File: src/rtl/escalado_scan_ctrl_if.sv
// Memory and datapath bus between the scan controller and its neighbours.
// The controller owns the master side.
interface escalado_scan_ctrl_if #(
  parameter int ADDR_W = 16,
  parameter int FRAC_W = 8
);
  logic              rd_en;
  logic [ADDR_W-1:0] rd_addr;
  logic [7:0]        rd_data;
  logic              wr_en;
  logic [ADDR_W-1:0] wr_addr;
  logic [7:0]        wr_data;
  logic [7:0]        p00;
  logic [7:0]        p01;
  logic [7:0]        p10;
  logic [7:0]        p11;
  logic [FRAC_W-1:0] fx;
  logic [FRAC_W-1:0] fy;
  logic              dp_iniciar;
  logic              dp_ocupado;
  logic              dp_listo;
  logic [7:0]        dp_resultado;

  modport master (
    output rd_en, rd_addr,
    input  rd_data,
    output wr_en, wr_addr, wr_data,
    output p00, p01, p10, p11, fx, fy,
    output dp_iniciar,
    input  dp_ocupado, dp_listo, dp_resultado
  );

  modport slave (
    input  rd_en, rd_addr,
    output rd_data,
    input  wr_en, wr_addr, wr_data,
    input  p00, p01, p10, p11, fx, fy,
    input  dp_iniciar,
    output dp_ocupado, dp_listo, dp_resultado
  );
endinterface

File: src/rtl/escalado_scan_ctrl.sv
// Bilinear downscaler scan controller: walks the destination frame,
// fetches 4 source neighbours per pixel, runs the datapath, writes back.
module escalado_scan_ctrl #(
  parameter int DIM_W  = 10,
  parameter int FRAC_W = 8,
  parameter int ADDR_W = 16
) (
  input  logic                    clk,
  input  logic                    rst_n,
  input  logic                    start,
  input  logic                    abort,
  input  logic [DIM_W-1:0]        src_w,
  input  logic [DIM_W-1:0]        src_h,
  input  logic [DIM_W-1:0]        dst_w,
  input  logic [DIM_W-1:0]        dst_h,
  input  logic [DIM_W+FRAC_W-1:0] step_x,
  input  logic [DIM_W+FRAC_W-1:0] step_y,
  input  logic [ADDR_W-1:0]       src_base,
  input  logic [ADDR_W-1:0]       dst_base,
  output logic                    busy,
  output logic                    done,
  escalado_scan_ctrl_if.master    bus
);

  localparam int STEP_W = DIM_W + FRAC_W;
  localparam int ACC_W  = 2 * DIM_W + FRAC_W;
  localparam int IW     = ACC_W - FRAC_W;

  typedef enum logic [3:0] {
    S_IDLE, S_ZERO,
    S_RD00, S_RD01, S_RD10, S_RD11, S_CAP,
    S_ISSUE, S_WAIT, S_WRITE, S_NEXT
  } state_t;

  state_t state, nxt;

  logic [DIM_W-1:0]  src_w_q, src_h_q;
  logic [DIM_W-1:0]  dst_w_q, dst_h_q;
  logic [STEP_W-1:0] step_x_q, step_y_q;
  logic [ADDR_W-1:0] src_base_q, dst_base_q;
  logic [DIM_W-1:0]  ox, oy;
  logic [ACC_W-1:0]  acc_x, acc_y;
  logic [ADDR_W-1:0] pix;
  logic [7:0]        p00_q, p01_q, p10_q, p11_q;
  logic [7:0]        wr_data_q;

  logic              last_col, last_row, zero_sz;
  logic              res_ok;
  logic [DIM_W-1:0]  xmax, ymax;
  logic [DIM_W-1:0]  ix, iy, x1, y1;
  logic [DIM_W-1:0]  rx, ry;
  logic [IW-1:0]     prod;
  logic              rd_st, sel_x1, sel_y1;

  function automatic logic [DIM_W-1:0] clamp(
    input logic [IW-1:0]    v,
    input logic [DIM_W-1:0] mx
  );
    return (v > IW'(mx)) ? mx : v[DIM_W-1:0];
  endfunction

  assign last_col = (ox == dst_w_q - DIM_W'(1));
  assign last_row = (oy == dst_h_q - DIM_W'(1));
  assign zero_sz  = (dst_w == '0) || (dst_h == '0);
  // a listo seen while still busy belongs to the previous job
  assign res_ok   = bus.dp_listo && !bus.dp_ocupado;

  always_ff @(posedge clk or negedge rst_n) begin
    if (!rst_n) state <= S_IDLE;
    else        state <= nxt;
  end

  always_comb begin
    nxt  = state;
    done = 1'b0;
    if (abort) begin
      nxt = S_IDLE;
    end else begin
      case (state)
        S_IDLE:  if (start) nxt = zero_sz ? S_ZERO : S_RD00;
        S_ZERO: begin
          nxt  = S_IDLE;
          done = 1'b1;
        end
        S_RD00:  nxt = S_RD01;
        S_RD01:  nxt = S_RD10;
        S_RD10:  nxt = S_RD11;
        S_RD11:  nxt = S_CAP;
        S_CAP:   nxt = S_ISSUE;
        S_ISSUE: if (bus.dp_ocupado) nxt = S_WAIT;
        S_WAIT:  if (res_ok) nxt = S_WRITE;
        S_WRITE: nxt = S_NEXT;
        S_NEXT: begin
          if (last_col && last_row) begin
            nxt  = S_IDLE;
            done = 1'b1;
          end else begin
            nxt = S_RD00;
          end
        end
        default: nxt = S_IDLE;
      endcase
    end
  end

  always_ff @(posedge clk or negedge rst_n) begin
    if (!rst_n) begin
      src_w_q    <= '0;
      src_h_q    <= '0;
      dst_w_q    <= '0;
      dst_h_q    <= '0;
      step_x_q   <= '0;
      step_y_q   <= '0;
      src_base_q <= '0;
      dst_base_q <= '0;
      ox         <= '0;
      oy         <= '0;
      acc_x      <= '0;
      acc_y      <= '0;
      pix        <= '0;
      p00_q      <= '0;
      p01_q      <= '0;
      p10_q      <= '0;
      p11_q      <= '0;
      wr_data_q  <= '0;
    end else if (!abort) begin
      case (state)
        S_IDLE: begin
          if (start) begin
            src_w_q    <= src_w;
            src_h_q    <= src_h;
            dst_w_q    <= dst_w;
            dst_h_q    <= dst_h;
            step_x_q   <= step_x;
            step_y_q   <= step_y;
            src_base_q <= src_base;
            dst_base_q <= dst_base;
            ox         <= '0;
            oy         <= '0;
            acc_x      <= '0;
            acc_y      <= '0;
            pix        <= '0;
          end
        end
        S_RD01: p00_q <= bus.rd_data;
        S_RD10: p01_q <= bus.rd_data;
        S_RD11: p10_q <= bus.rd_data;
        S_CAP:  p11_q <= bus.rd_data;
        S_WAIT: if (res_ok) wr_data_q <= bus.dp_resultado;
        S_NEXT: begin
          if (!(last_col && last_row)) begin
            pix <= pix + ADDR_W'(1);
            if (last_col) begin
              ox    <= '0;
              acc_x <= '0;
              oy    <= oy + DIM_W'(1);
              acc_y <= acc_y + ACC_W'(step_y_q);
            end else begin
              ox    <= ox + DIM_W'(1);
              acc_x <= acc_x + ACC_W'(step_x_q);
            end
          end
        end
        default: ;
      endcase
    end
  end

  assign xmax = src_w_q - DIM_W'(1);
  assign ymax = src_h_q - DIM_W'(1);
  assign ix   = clamp(acc_x[ACC_W-1:FRAC_W], xmax);
  assign iy   = clamp(acc_y[ACC_W-1:FRAC_W], ymax);
  assign x1   = (ix >= xmax) ? xmax : ix + DIM_W'(1);
  assign y1   = (iy >= ymax) ? ymax : iy + DIM_W'(1);

  assign sel_x1 = (state == S_RD01) || (state == S_RD11);
  assign sel_y1 = (state == S_RD10) || (state == S_RD11);
  assign rd_st  = (state == S_RD00) || (state == S_RD01) ||
                  (state == S_RD10) || (state == S_RD11);
  assign rx     = sel_x1 ? x1 : ix;
  assign ry     = sel_y1 ? y1 : iy;
  assign prod   = ry * src_w_q;

  assign busy           = (state != S_IDLE);
  assign bus.rd_en      = rd_st && !abort;
  assign bus.rd_addr    = bus.rd_en ?
                          src_base_q + ADDR_W'(prod) + ADDR_W'(rx) : '0;
  assign bus.wr_en      = (state == S_WRITE) && !abort;
  assign bus.wr_addr    = bus.wr_en ? dst_base_q + pix : '0;
  assign bus.wr_data    = wr_data_q;
  assign bus.dp_iniciar = (state == S_ISSUE) && !abort;
  assign bus.p00        = p00_q;
  assign bus.p01        = p01_q;
  assign bus.p10        = p10_q;
  assign bus.p11        = p11_q;
  assign bus.fx         = acc_x[FRAC_W-1:0];
  assign bus.fy         = acc_y[FRAC_W-1:0];

endmodule

File: src/flat_wrapper.sv
// flat-port wrapper written by rule: the top's interface ports become plain ports
module escalado_scan_ctrl_flat 
#(
  parameter int DIM_W  = 10,
  parameter int FRAC_W = 8,
  parameter int ADDR_W = 16
)
  (clk, rst_n, start, abort, src_w, src_h, dst_w, dst_h, step_x, step_y, src_base, dst_base, busy, done, bus_rd_en, bus_rd_addr, bus_rd_data, bus_wr_en, bus_wr_addr, bus_wr_data, bus_p00, bus_p01, bus_p10, bus_p11, bus_fx, bus_fy, bus_dp_iniciar, bus_dp_ocupado, bus_dp_listo, bus_dp_resultado);
  escalado_scan_ctrl_if #(.ADDR_W(ADDR_W), .FRAC_W(FRAC_W)) bus_i ();
  input  logic clk;
  input  logic rst_n;
  input  logic start;
  input  logic abort;
  input  logic [DIM_W-1:0] src_w;
  input  logic [DIM_W-1:0] src_h;
  input  logic [DIM_W-1:0] dst_w;
  input  logic [DIM_W-1:0] dst_h;
  input  logic [DIM_W+FRAC_W-1:0] step_x;
  input  logic [DIM_W+FRAC_W-1:0] step_y;
  input  logic [ADDR_W-1:0] src_base;
  input  logic [ADDR_W-1:0] dst_base;
  output logic busy;
  output logic done;
  output wire logic [$bits(bus_i.rd_en)-1:0] bus_rd_en;
  output wire logic [$bits(bus_i.rd_addr)-1:0] bus_rd_addr;
  input wire logic [$bits(bus_i.rd_data)-1:0] bus_rd_data;
  output wire logic [$bits(bus_i.wr_en)-1:0] bus_wr_en;
  output wire logic [$bits(bus_i.wr_addr)-1:0] bus_wr_addr;
  output wire logic [$bits(bus_i.wr_data)-1:0] bus_wr_data;
  output wire logic [$bits(bus_i.p00)-1:0] bus_p00;
  output wire logic [$bits(bus_i.p01)-1:0] bus_p01;
  output wire logic [$bits(bus_i.p10)-1:0] bus_p10;
  output wire logic [$bits(bus_i.p11)-1:0] bus_p11;
  output wire logic [$bits(bus_i.fx)-1:0] bus_fx;
  output wire logic [$bits(bus_i.fy)-1:0] bus_fy;
  output wire logic [$bits(bus_i.dp_iniciar)-1:0] bus_dp_iniciar;
  input wire logic [$bits(bus_i.dp_ocupado)-1:0] bus_dp_ocupado;
  input wire logic [$bits(bus_i.dp_listo)-1:0] bus_dp_listo;
  input wire logic [$bits(bus_i.dp_resultado)-1:0] bus_dp_resultado;
  assign bus_rd_en = bus_i.rd_en;
  assign bus_rd_addr = bus_i.rd_addr;
  assign bus_i.rd_data = bus_rd_data;
  assign bus_wr_en = bus_i.wr_en;
  assign bus_wr_addr = bus_i.wr_addr;
  assign bus_wr_data = bus_i.wr_data;
  assign bus_p00 = bus_i.p00;
  assign bus_p01 = bus_i.p01;
  assign bus_p10 = bus_i.p10;
  assign bus_p11 = bus_i.p11;
  assign bus_fx = bus_i.fx;
  assign bus_fy = bus_i.fy;
  assign bus_dp_iniciar = bus_i.dp_iniciar;
  assign bus_i.dp_ocupado = bus_dp_ocupado;
  assign bus_i.dp_listo = bus_dp_listo;
  assign bus_i.dp_resultado = bus_dp_resultado;
  escalado_scan_ctrl #(.DIM_W(DIM_W), .FRAC_W(FRAC_W), .ADDR_W(ADDR_W)) u_core (.clk(clk), .rst_n(rst_n), .start(start), .abort(abort), .src_w(src_w), .src_h(src_h), .dst_w(dst_w), .dst_h(dst_h), .step_x(step_x), .step_y(step_y), .src_base(src_base), .dst_base(dst_base), .busy(busy), .done(done), .bus(bus_i));
endmodule
File: config.mk
export PLATFORM = ihp-sg13g2
export DESIGN_NAME = escalado_scan_ctrl_flat
export DESIGN_NICKNAME = d
export VERILOG_FILES = /design/src/rtl/escalado_scan_ctrl_if.sv /design/src/rtl/escalado_scan_ctrl.sv /design/src/flat_wrapper.sv
export SDC_FILE = /design/constraint.sdc
export NUM_CORES = 1
export LEC_CHECK = 0
export BUFFER_PORTS_ARGS = -buffer_cell sg13g2_buf_2
export CAP_MARGIN = 20
export CORE_ASPECT_RATIO = 0.75
export CORE_UTILIZATION = 48
export CTS_CLUSTER_SIZE = 4
export DETAILED_ROUTE_END_ITERATION = 6
export GPL_ROUTABILITY_DRIVEN = 0
export PLACE_DENSITY = 0.63
export SYNTH_ARGS = -nofsm -noshare
export SYNTH_HDL_FRONTEND = slang
export SYNTH_SLANG_ARGS = --single-unit
File: constraint.sdc
create_clock -name clk -period 6.58 [get_ports clk]
set_input_delay 1.316 -clock clk [delete_from_list [all_inputs] [get_ports clk]]
set_output_delay 1.316 -clock clk [all_outputs]
set_load 0.02 [all_outputs]
## Yosys cells after proc, flatten, opt, wreduce, memory -nomap -nowiden

Index checks and enable logic that the tools add are counted.

| storage, ports and cells | value |
|---|---|
| input port bits | 130 |
| output and inout bits | 93 |
| word-level logic and storage cells | 119 |
| bits in registers | 244 |

| operators by class | value |
|---|---|
| $lt $le $gt $ge | 4 |
| reductions and logical operators | 27 |
| add/subtract/negate cells | 14 |
| multiply operators | 1 |
| bitwise operators | 1 |
| muxes and demuxes | 35 |
| equality and inequality tests | 18 |

Operators with widths:

| cell | count |
|---|---|
| 28-bit 2-to-1 mux | 5 |
| 28-bit one-hot mux with 2 select lines | 2 |
| 10-bit 2-to-1 mux | 11 |
| 16-bit 2-to-1 mux | 4 |
| 28-bit by 18-bit adder with 28-bit output | 2 |
| 10-bit by 1-bit adder with 10-bit output, second input constant | 4 |
| 20-bit by 10-bit greater-than comparator with 1-bit output | 2 |
| 10-bit one-hot mux with 2 select lines | 2 |
| 4-bit one-hot mux with 10 select lines | 1 |
| 10-bit by 1-bit subtractor with 10-bit output, second input constant | 4 |
| 16-bit adder | 2 |
| 16-bit one-hot mux with 2 select lines | 1 |
| 10-bit equality test | 2 |
| 10-bit >= comparator | 2 |
| 10-bit logical NOT | 2 |
| 16-bit by 1-bit adder with 16-bit output, second input constant | 1 |
| 16-bit by 10-bit adder with 16-bit output | 1 |
| 4-bit by 3-bit equality test with 1-bit output, second input constant | 4 |
| 10-bit by 10-bit multiplier with 16-bit output | 1 |
| 4-bit 2-to-1 mux | 4 |
| 4-bit equality test, second input constant | 3 |
| 3-bit AND reduction | 3 |
| 4-bit by 2-bit equality test with 1-bit output, second input constant | 2 |
| 2-bit AND reduction | 4 |
| other kinds (17) | 31 |

## Longest topological paths before layout

Gate-level depths: netlist of run 1.

| depth | value |
|---|---|
| depth in word-level cells | 10 |
| gate-level depth with buffers | 33 |

## Worst setup path after synthesis of run 1

OpenSTA, ideal clock, no wires.

| path | value |
|---|---|
| kind | register -> output |
| start point | register u_core.src_h_q[0] |
| end point | output bus_rd_addr[13] |
| cell stages (with the launch flop) | 32 |
| path buffers | 9 |
| required time | 5.264 ns |
| data arrival time | 3.959 ns |
| slack | 1.305 ns |
| path through | dfrbpq_1 buf_16 or4_1 buf_2 o21ai_1 a21o_2 nand4_1 nor4_2 buf_8 nor2_2 buf_8 a221oi_1 buf_4 and2_1 buf_2 or4_1 nand4_1 xnor2_1 a221oi_1 nor2_2 o21ai_1 a221oi_1 a22oi_1 buf_2 a21o_1 buf_4 a221oi_1 buf_4 a221oi_1 nor3_2 mux2_1 a21oi_1 |

| on the way | value |
|---|---|
| longest elaborated chain between the ends | 10 |

Ends and longest elaborated chain:

| item | line | RTL |
|---|---|---|
| start: declaration | escalado_scan_ctrl.sv:37 | `logic [DIM_W-1:0] src_w_q, src_h_q;` |
| start signal: assignment | escalado_scan_ctrl.sv:131 | `src_h_q <= src_h;` |
| 10-bit by 1-bit subtractor with 10-bit output * | escalado_scan_ctrl.sv:170 | `assign ymax = src_h_q - DIM_W'(1);` |
| 20-bit by 10-bit greater-than comparator with 1-bit output | escalado_scan_ctrl.sv:59 | `return (v > IW'(mx)) ? mx : v[DIM_W-1:0];` |
| 10-bit 2-to-1 mux | escalado_scan_ctrl.sv:59 |  |
| 10-bit by 1-bit adder with 10-bit output or 10-bit >= comparator (tied branches) | escalado_scan_ctrl.sv:174 | `assign y1 = (iy >= ymax) ? ymax : iy + DIM_W'(1);` |
| 10-bit 2-to-1 mux | escalado_scan_ctrl.sv:174 |  |
| 10-bit 2-to-1 mux * | escalado_scan_ctrl.sv:181 | `assign ry = sel_y1 ? y1 : iy;` |
| 10-bit by 10-bit multiplier with 16-bit output * | escalado_scan_ctrl.sv:182 | `assign prod = ry * src_w_q;` |
| 16-bit adder * | escalado_scan_ctrl.sv:187 | `src_base_q + ADDR_W'(prod) + ADDR_W'(rx) : '0;` |
| 16-bit by 10-bit adder with 16-bit output * | escalado_scan_ctrl.sv:187 |  |
| 16-bit 2-to-1 mux * | escalado_scan_ctrl.sv:186 | `assign bus.rd_addr = bus.rd_en ?` |
| end: declaration | flat_wrapper.sv:25 | `output wire logic [$bits(bus_i.rd_addr)-1:0] bus_rd_addr;` |

Mark *: on every way between the ends. The rest lies on a longest branch, timed or not.

## Worst setup path after layout of run 1

| path | value |
|---|---|
| start point | register u_core.src_h_q[5] |
| end point | output bus_rd_addr[14] |

Same word-level chain as after synthesis.

==> impl_results.md, run 1 <==
- Total I/O pin count: ~220
- Synth cell types: 38
- Fraction of the yosys area taken by sequential cells: 31.5%
- Most used flip-flop cell after synthesis: sg13g2_dfrbpq_1
- Synthesized netlist cell count: 2,806
- Area after detailed placement: between 30,000 and 40,000 um2
- Deepest level of the CTS H-tree: 4
- Summed instance area of the synthesized netlist: roughly 38,000 um2
- Count of pins over their slew limit: 0
- Maximum single-stage delay on the critical path: 0.30 ns
- Arrival time at the worst endpoint: ~5.0 ns
- DRC violations left: 0
- Proportion of power drawn by flip-flops and latches: roughly 28%
- Share of cells above drive strength 1: roughly 13%
- P_leak: 2500 nW
- Power per cell area: 218 nW/um2
- Worst-case clock buffer depth: 3
- Remaining antenna violation count: 0
- Area growth, synth to finish: 12.7%
- Count of hold-fix buffers inserted at cts: 0
- Final Cycle Share: 96.0%
- Worst IR Drop VDD: ~0.022 V
- Worst Hold Launch: u_core.bus.p00[2]
- Post-detailed-routing wire length: 86,000 um
- Grt ovf: 0
- Well tap count: 0
- Final design instance area without fill: about 43,000 um2
- Vert. Die Dim: ~280 um
- Layout Nets: between 3,000 and 4,000
- Clock sinks: between 200 and 250
- Clock buffers created by TritonCTS: 78
- Cell internal power dissipation: about 6 mW
- Dominant cell by count in the synthesized netlist: sg13g2_o21ai_1
- Maximum number of pins on one net before global-route repair: 17
- Violations in the final reports: fanout limit
- Source of the worst register-to-register timing path: u_core.acc_x[0]
- CORE AREA: just under 80,000 um2
- Via count: between 15,000 and 20,000
- Std cell rows: 64
- First-iteration detailed-routing DRC count: 1,234
- Number of max-fanout violations in the final report: 1
- Required time of the critical path: 5.26 ns
- Slew of the pin with the lowest slew margin: roughly 0.77 ns
- Area share of the largest cell type after synthesis: about a third
- Placed wire-length estimate: a little under 70,000 um
- Vias per Instance: 6.51
- Initial core utilization: approximately half
- Slowest stage cell on the critical path: sg13g2_or4_1
- Startpoint class of the critical path: register
- Element type at the critical path end: output pin
- Die ar.: roughly 100,000 um2
- Number of antenna violations at the first check in global routing: 0
- Clock-pin slew on the worst setup and hold paths: 0.02 ns
- Result of the run: complete, but fails checks
- Clock network fraction of total power: 26.1%
- Yosys warning total: 1
- Number of endpoints failing setup at the final stage: 0
- Setup TNS: 0 ns
- Sw frac: a little over a third
- Most used standard cells in the synthesized netlist: 299 x sg13g2_o21ai_1, 284 x sg13g2_nand2_1, 260 x sg13g2_buf_1
- Path class of the lowest-slack min-delay path: reg -> reg
- Post-synth top area cell: sg13g2_dfrbpq_1
- Minimum clock period: 6.32 ns
- CTS tree: built
- WL per Instance: 28.3 um
- Worst hold margin: between 0.3 and 0.4 ns
- Chip width: 360 um
- Total nets after synthesis: between 2,000 and 3,000
- Critical R2R Capture: u_core.acc_x[27]
- Input/output buffers: ~220
- Synthesis-stage register bit count: roughly 240
- Worst-case reg-to-reg path depth: 22
- Worst hold path depth: 1
- Setup slack of the worst register-to-register path: roughly 2.7 ns
- Number of global-route vias before repair: 19,700
- Combinational fraction of design power: about 46%
- Wire length of the first global-routing pass: 131,000 um
- CP dominant cell by count: sg13g2_xnor2_1
- Largest clock skew in the final design: between 0.015 and 0.02 ns
- Combined global-route utilization of all metal layers: between 10% and 20%
- Insertion delay to the later sink of the worst-skew pair: 0.32 ns
- TritonRoute pass-1 iters: 7
- Count of inserted antenna diode cells: 0
- Hold violation total from the final report: 0
- Maximum net fanout on the critical path: 5
- Critical path class: reg -> out
- End point of the worst hold path: u_core.bus.p00[2]
- Max capacitance violation total: 0
- Peak clock frequency supported by timing: around 160 MHz
- Psw: around 3.3 mW
- Mean post-synth cell area: between 10 and 15 um2
- Headroom to the max-slew limit: 69.5%
- Root Buffer: sg13g2_buf_16
- Area contributors post-synth: sg13g2_dfrbpq_1 32%, sg13g2_xnor2_1 7.5%, sg13g2_o21ai_1 7.2%, sg13g2_mux2_1 6.7%, sg13g2_nand2_1 5.4%
==> power by group through the flow <==
stage | clock, mW | sequential [mW] | combinational (mW)
final | 2.43 | 2.62 | 4.25
after global routing | 2.52 | 2.66 | 4.64
after CTS | 2.45 | 2.63 | 3.91
after detailed placement | 0 | 2.63 | 3.87
after global placement | 0 | 2.63 | 3.76
after floorplan | 0 | 2.53 | 3.34
==> sequential cells by signal (all words and copies together) (netlist names) <==
| register | count |
|---|---|
| u_core.bus.p10 | 8 |
| u_core.step_x_q | 18 |
| u_core.bus.wr_data | 8 |
| u_core.bus.p11 | 8 |
| u_core.oy | 10 |
| u_core.pix | 16 |
| u_core.acc_y | 28 |
| u_core.src_h_q | 10 |
| u_core.src_w_q | 10 |
| u_core.dst_w_q | 10 |
| u_core.bus.p01 | 8 |
| u_core.src_base_q | 16 |
| u_core.ox | 10 |
| u_core.bus.p00 | 8 |
| u_core.state | 4 |
| u_core.dst_h_q | 10 |
| u_core.step_y_q | 18 |
| u_core.dst_base_q | 16 |
| u_core.acc_x | 28 |
==> through the flow <==
stage	total power, mW	utilization, %	cells	setup slack [ns]
after floorplan	5.87	-	2806	1.31
after global routing	9.83	54.5	3038	-0.107
final	9.31	54.5	3038	0.264
after global placement	6.39	48.8	2866	0.457
after detailed placement	6.51	48.8	2866	0.239
after CTS	8.99	53.6	2956	0.0177
==> layer usage <==
layer	wire length [um]	GRT usage, %
Metal2	40800	23.9
Metal3	42500	19.8
Metal4	2590	0.0719
Metal5	127	0
==> cells in the final DEF (no fill, tap or decap), types with 41 or more instances in the layout <==
master,instances
sg13g2_and2_1,71
sg13g2_buf_1,240
sg13g2_xnor2_1,195
sg13g2_dfrbpq_1,244
sg13g2_a21oi_1,128
sg13g2_nor2_1,221
sg13g2_a221oi_1,57
sg13g2_nand2b_1,44
sg13g2_nor3_1,73
sg13g2_nand3_1,110
sg13g2_nor2b_1,41
sg13g2_buf_16,81
sg13g2_mux2_1,139
sg13g2_a21o_1,69
sg13g2_nand2_1,282
sg13g2_inv_1,117
sg13g2_o21ai_1,299
sg13g2_xor2_1,107
sg13g2_buf_2,251
==> area by class of cell <==
type,instances,area [um2]
fillers,4411,35700
repair buffers,494,4060
clock buffers,81,3670
flip-flops and latches,244,12000
inverters,118,644
multi-input cells,2101,22400
==> critical path: cells and delay by family, from the launching register on <==
family          cells  cell delay (ns)
compound gates      8             1.20
xor+xnor            7             1.25
buf+inv             6             0.77
flops               1             0.21
mux                 2             0.39
simple gates        5             0.88
==> kinds of logic (layout without fill, tap and decap cells) <==
family / Yosys count / in the layout / synth area share [%]
and+or+nand+nor: 1068 / 1068 / 24.7
xor gates and xnor gates: 302 / 302 / 11.6
muxes: 139 / 139 / 6.65
DFF: 244 / 244 / 31.5
AOI/OAI and AO/OA: 592 / 592 / 15.9
buffers and inverters: 461 / 693 / 9.64
==> worst max-delay path by stage <==
stage,endpoint,slack [ns],from
finish,bus_rd_addr[14],0.26,u_core.src_h_q[5]
global placement,bus_rd_addr[14],0.46,u_core.src_h_q[0]
floorplan,bus_rd_addr[13],1.31,u_core.src_h_q[0]
detailed placement,bus_rd_addr[14],0.24,u_core.src_h_q[0]
global route,bus_rd_addr[13],-0.11,u_core.src_h_q[5]
CTS,bus_rd_addr[14],0.02,u_core.src_h_q[0]
==> repair_timing <==
action | in CTS | in global routing
resized for setup | 0 | 25
setup buffers | 9 | 82
pin swaps | 4 | 44
setup endpoints to repair | 4 | 6
Note: power is estimated with default switching activity, not from simulation.
==> inputs of run 2 (changes only) <==
--- a/config.mk
+++ b/config.mk
@@ -13,6 +13,7 @@
 export DETAILED_ROUTE_END_ITERATION = 6
 export GPL_ROUTABILITY_DRIVEN = 0
 export PLACE_DENSITY = 0.63
+export SKIP_CTS_REPAIR_TIMING = 1
 export SYNTH_ARGS = -nofsm -noshare
 export SYNTH_HDL_FRONTEND = slang
 export SYNTH_SLANG_ARGS = --single-unit
==> constraint.sdc (replaced) <==
create_clock -name clk -period 6.95 [get_ports clk]
set_input_delay 1.39 -clock clk [delete_from_list [all_inputs] [get_ports clk]]
set_output_delay 1.39 -clock clk [all_outputs]
set_load 0.02 [all_outputs]
==> impl_results.md, run 2 (synthesis gave the netlist of run 1 again) <==
- Top Registers: u_core.acc_x (28), u_core.acc_y (28)
- Startpoint class of the critical path: register
- Peak clock frequency supported by timing: 151 MHz
- Remaining antenna violation count: 0 (unchanged)
- Number of global-route vias before repair: 19,500 (-1.1%)
- Max capacitance violation total: 0 (unchanged)
- Final Cycle Share: between 90% and 100%
- Power per cell area: 204 nW/um2 (-6.5%)
- Deepest level of the CTS H-tree: 4 (unchanged)
- Maximum number of pins on one net before global-route repair: 17 (unchanged)
- Element type at the critical path end: output pin
- WL per Instance: 28.6 um (+1.1%)
- Maximum net fanout on the critical path: 8 (+3)
- Std cell rows: 64 (unchanged)
- Most frequent cells in the layout: 299 x sg13g2_o21ai_1, 284 x sg13g2_nand2_1, 244 x sg13g2_dfrbpq_1
- DR WL Metal3: 42,600 um (+0.11%)
- TritonRoute pass-1 iters: 4 (-3)
- Critical path class: reg -> out
- Number of endpoints failing setup at the final stage: 0 (unchanged)
- Path class of the lowest-slack min-delay path: reg -> reg
- Source of the worst register-to-register timing path: u_core.dst_w_q[0]
- Most common library cell in the layout ignoring fill and taps: sg13g2_o21ai_1
- Share of cells above drive strength 1: 11.8% (-0.67 points)
- Insertion delay to the later sink of the worst-skew pair: 0.32 ns (about the same)
- Combined global-route utilization of all metal layers: 10.9% (+0.028 points)
- Number of placed instances with taps included: 2,866 (unchanged)
- Violations in the final reports: fanout limit
- Wire length of the first global-routing pass: 131,000 um (about the same)
- Headroom to the max-slew limit: 68.1% (-1.4 points)
- Crit path from: u_core.src_h_q[2]
- Number of max-fanout violations in the final report: 1 (unchanged)
- Initial core utilization: 48.4% (unchanged)
- Setup slack of the worst register-to-register path: 2.78 ns (+0.12 ns)
- Worst IR Drop VDD: 0.00826 V (-63%)
- Hold violation total from the final report: 0 (unchanged)
- CORE AREA: 78,400 um2 (unchanged)
- Setup TNS: 0 ns (unchanged)
- Count of inserted antenna diode cells: 0 (unchanged)
- Number of antenna violations at the first check in global routing: 0 (unchanged)
- CP dominant cell by count: sg13g2_a221oi_1
- Total I/O pin count: 223 (unchanged)
- P_leak: 2510 nW (+0.37%)
- Metal4 Wirelength: 2720 um (+5.1%)
- Well tap count: 0 (unchanged)
- Clock sinks: 244 (unchanged)
- Placed wire-length estimate: 67,900 um (+0.41%)
- Area used by multi-input combinational logic: 22,300 um2 (-0.26%)
- Final-layout fill cell count: 4,438 (+0.61%)
- Slew of the pin with the lowest slew margin: 0.800 ns (+0.0344 ns)
- Wl on Metal2: 40,500 um (-0.66%)
- Worst-case clock buffer depth: 3 (unchanged)
- Slowest stage cell on the critical path: sg13g2_nor4_2
- Count of pins over their slew limit: 0 (unchanged)
- Sum of internal, switching and leakage power: 8.63 mW (-7.3%)
- Input/output buffers: 222 (unchanged)
- First-iteration detailed-routing DRC count: 1,050 (-15%)
- Arrival time at the worst endpoint: 5.24 ns (+0.24 ns)
- Vert. Die Dim: 278 um (unchanged)
- Vias per Instance: 6.49 (-0.16%)
- Area growth, synth to finish: 11.7%
- FF/Latch Area: 12,000 um2 (unchanged)
- Root Buffer: sg13g2_buf_16
- Grt ovf: 0 (unchanged)
- Layout Nets: 3,129 (-1.2%)
- Maximum single-stage delay on the critical path: 0.26 ns (-0.04 ns)
- Largest clock skew in the final design: 0.0192 ns (+0.00293 ns)
- Via count: 19,500 (-1.4%)
- Chip width: 360 um (unchanged)
- Result of the run: complete, but fails checks
- Finished Layout Cells: 3,000 (-1.3%)
- Post-detailed-routing wire length: 85,900 um (-0.15%)
- Clock-pin slew on the worst setup and hold paths: 0.02 ns (about the same)
- Clock buffers created by TritonCTS: 78 (unchanged)
- Utilization of the core after routing: 54.0% (-0.45 points)
- Required time of the critical path: 5.56 ns (+0.30 ns)
- CTS tree: built
- DRC violations left: 0 (unchanged)
- Die ar.: 100,000 um2 (unchanged)
- Worst Hold Launch: u_core.bus.p11[3]
- Minimum clock period: ~6.6 ns
## run 2: cell count changes in the layout (fill, tap and decap cells not counted), moves of 2 or more
| cell | before | now |
|---|---|---|
| sg13g2_buf_1 | 240 | 215 |
| sg13g2_nand2_2 | 9 | 7 |
| sg13g2_nor4_2 | 7 | 5 |
| sg13g2_buf_2 | 251 | 239 |
| sg13g2_nand2_1 | 282 | 284 |
| sg13g2_buf_4 | 3 | 1 |
| sg13g2_a21oi_1 | 128 | 131 |
| sg13g2_nor4_1 | 32 | 34 |
| sg13g2_a21oi_2 | 10 | 7 |
## run 2: worst max-delay path: cells and delay by family, from the launching register on
family,cells,cell delay (ns)
AND/OR/NAND/NOR,9,1.43
AO/OA/AOI/OAI,8,1.34
buffers and inverters,6,1.01
XOR/XNOR,3,0.56
multiplexers,2,0.40
flip-flops,1,0.18
## run 2: per-layer routing
metal	global-route usage (%)	up-vias	share of wire (%)
Metal4	0.233	11	3.2
Metal2	23.8	8994	47
Metal5	0	-	0.11
Metal1	-	9985	-
Metal3	19.9	494	50
## run 2: area by class of cell
class / instances / area share, %
clock buffer: 81 / 8.67
inverter: 118 / 1.52
multi-input combinational: 2101 / 52.7
sequential: 244 / 28.2
timing repair buffer: 456 / 8.89
## run 2: path summary, 6_finish.rpt
kind / cells past startpoint / endpoint
min in group asynchronous: 1 / u_core.bus.p10[4]
setup / recovery: 28 / bus_rd_addr[14]
max in group asynchronous: 9 / u_core.step_y_q[7]
hold reg to reg: 1 / u_core.bus.p11[3]
hold / removal: 1 / u_core.bus.p11[3]
setup reg to reg: 21 / u_core.src_w_q[2]
## run 2: metrics by stage
stage               instance area (um2)  hold slack [ns]  worst slack, ns
finish                            42400            0.315            0.317
global route                      42400            0.324           -0.153
CTS                               41900            0.315            0.173
detailed placement                38200            0.308            0.610
global placement                  38200            0.306            0.788
floorplan                         37900            0.275             1.60
## run 2: report_power, final
part | internal [mW] | total (mW) | switching (mW)
Sequential | 2.29 | 2.48 | 0.198
Clock | 1.68 | 2.30 | 0.615
Combinational | 1.60 | 3.84 | 2.24
Total | 5.58 | 8.63 | 3.05
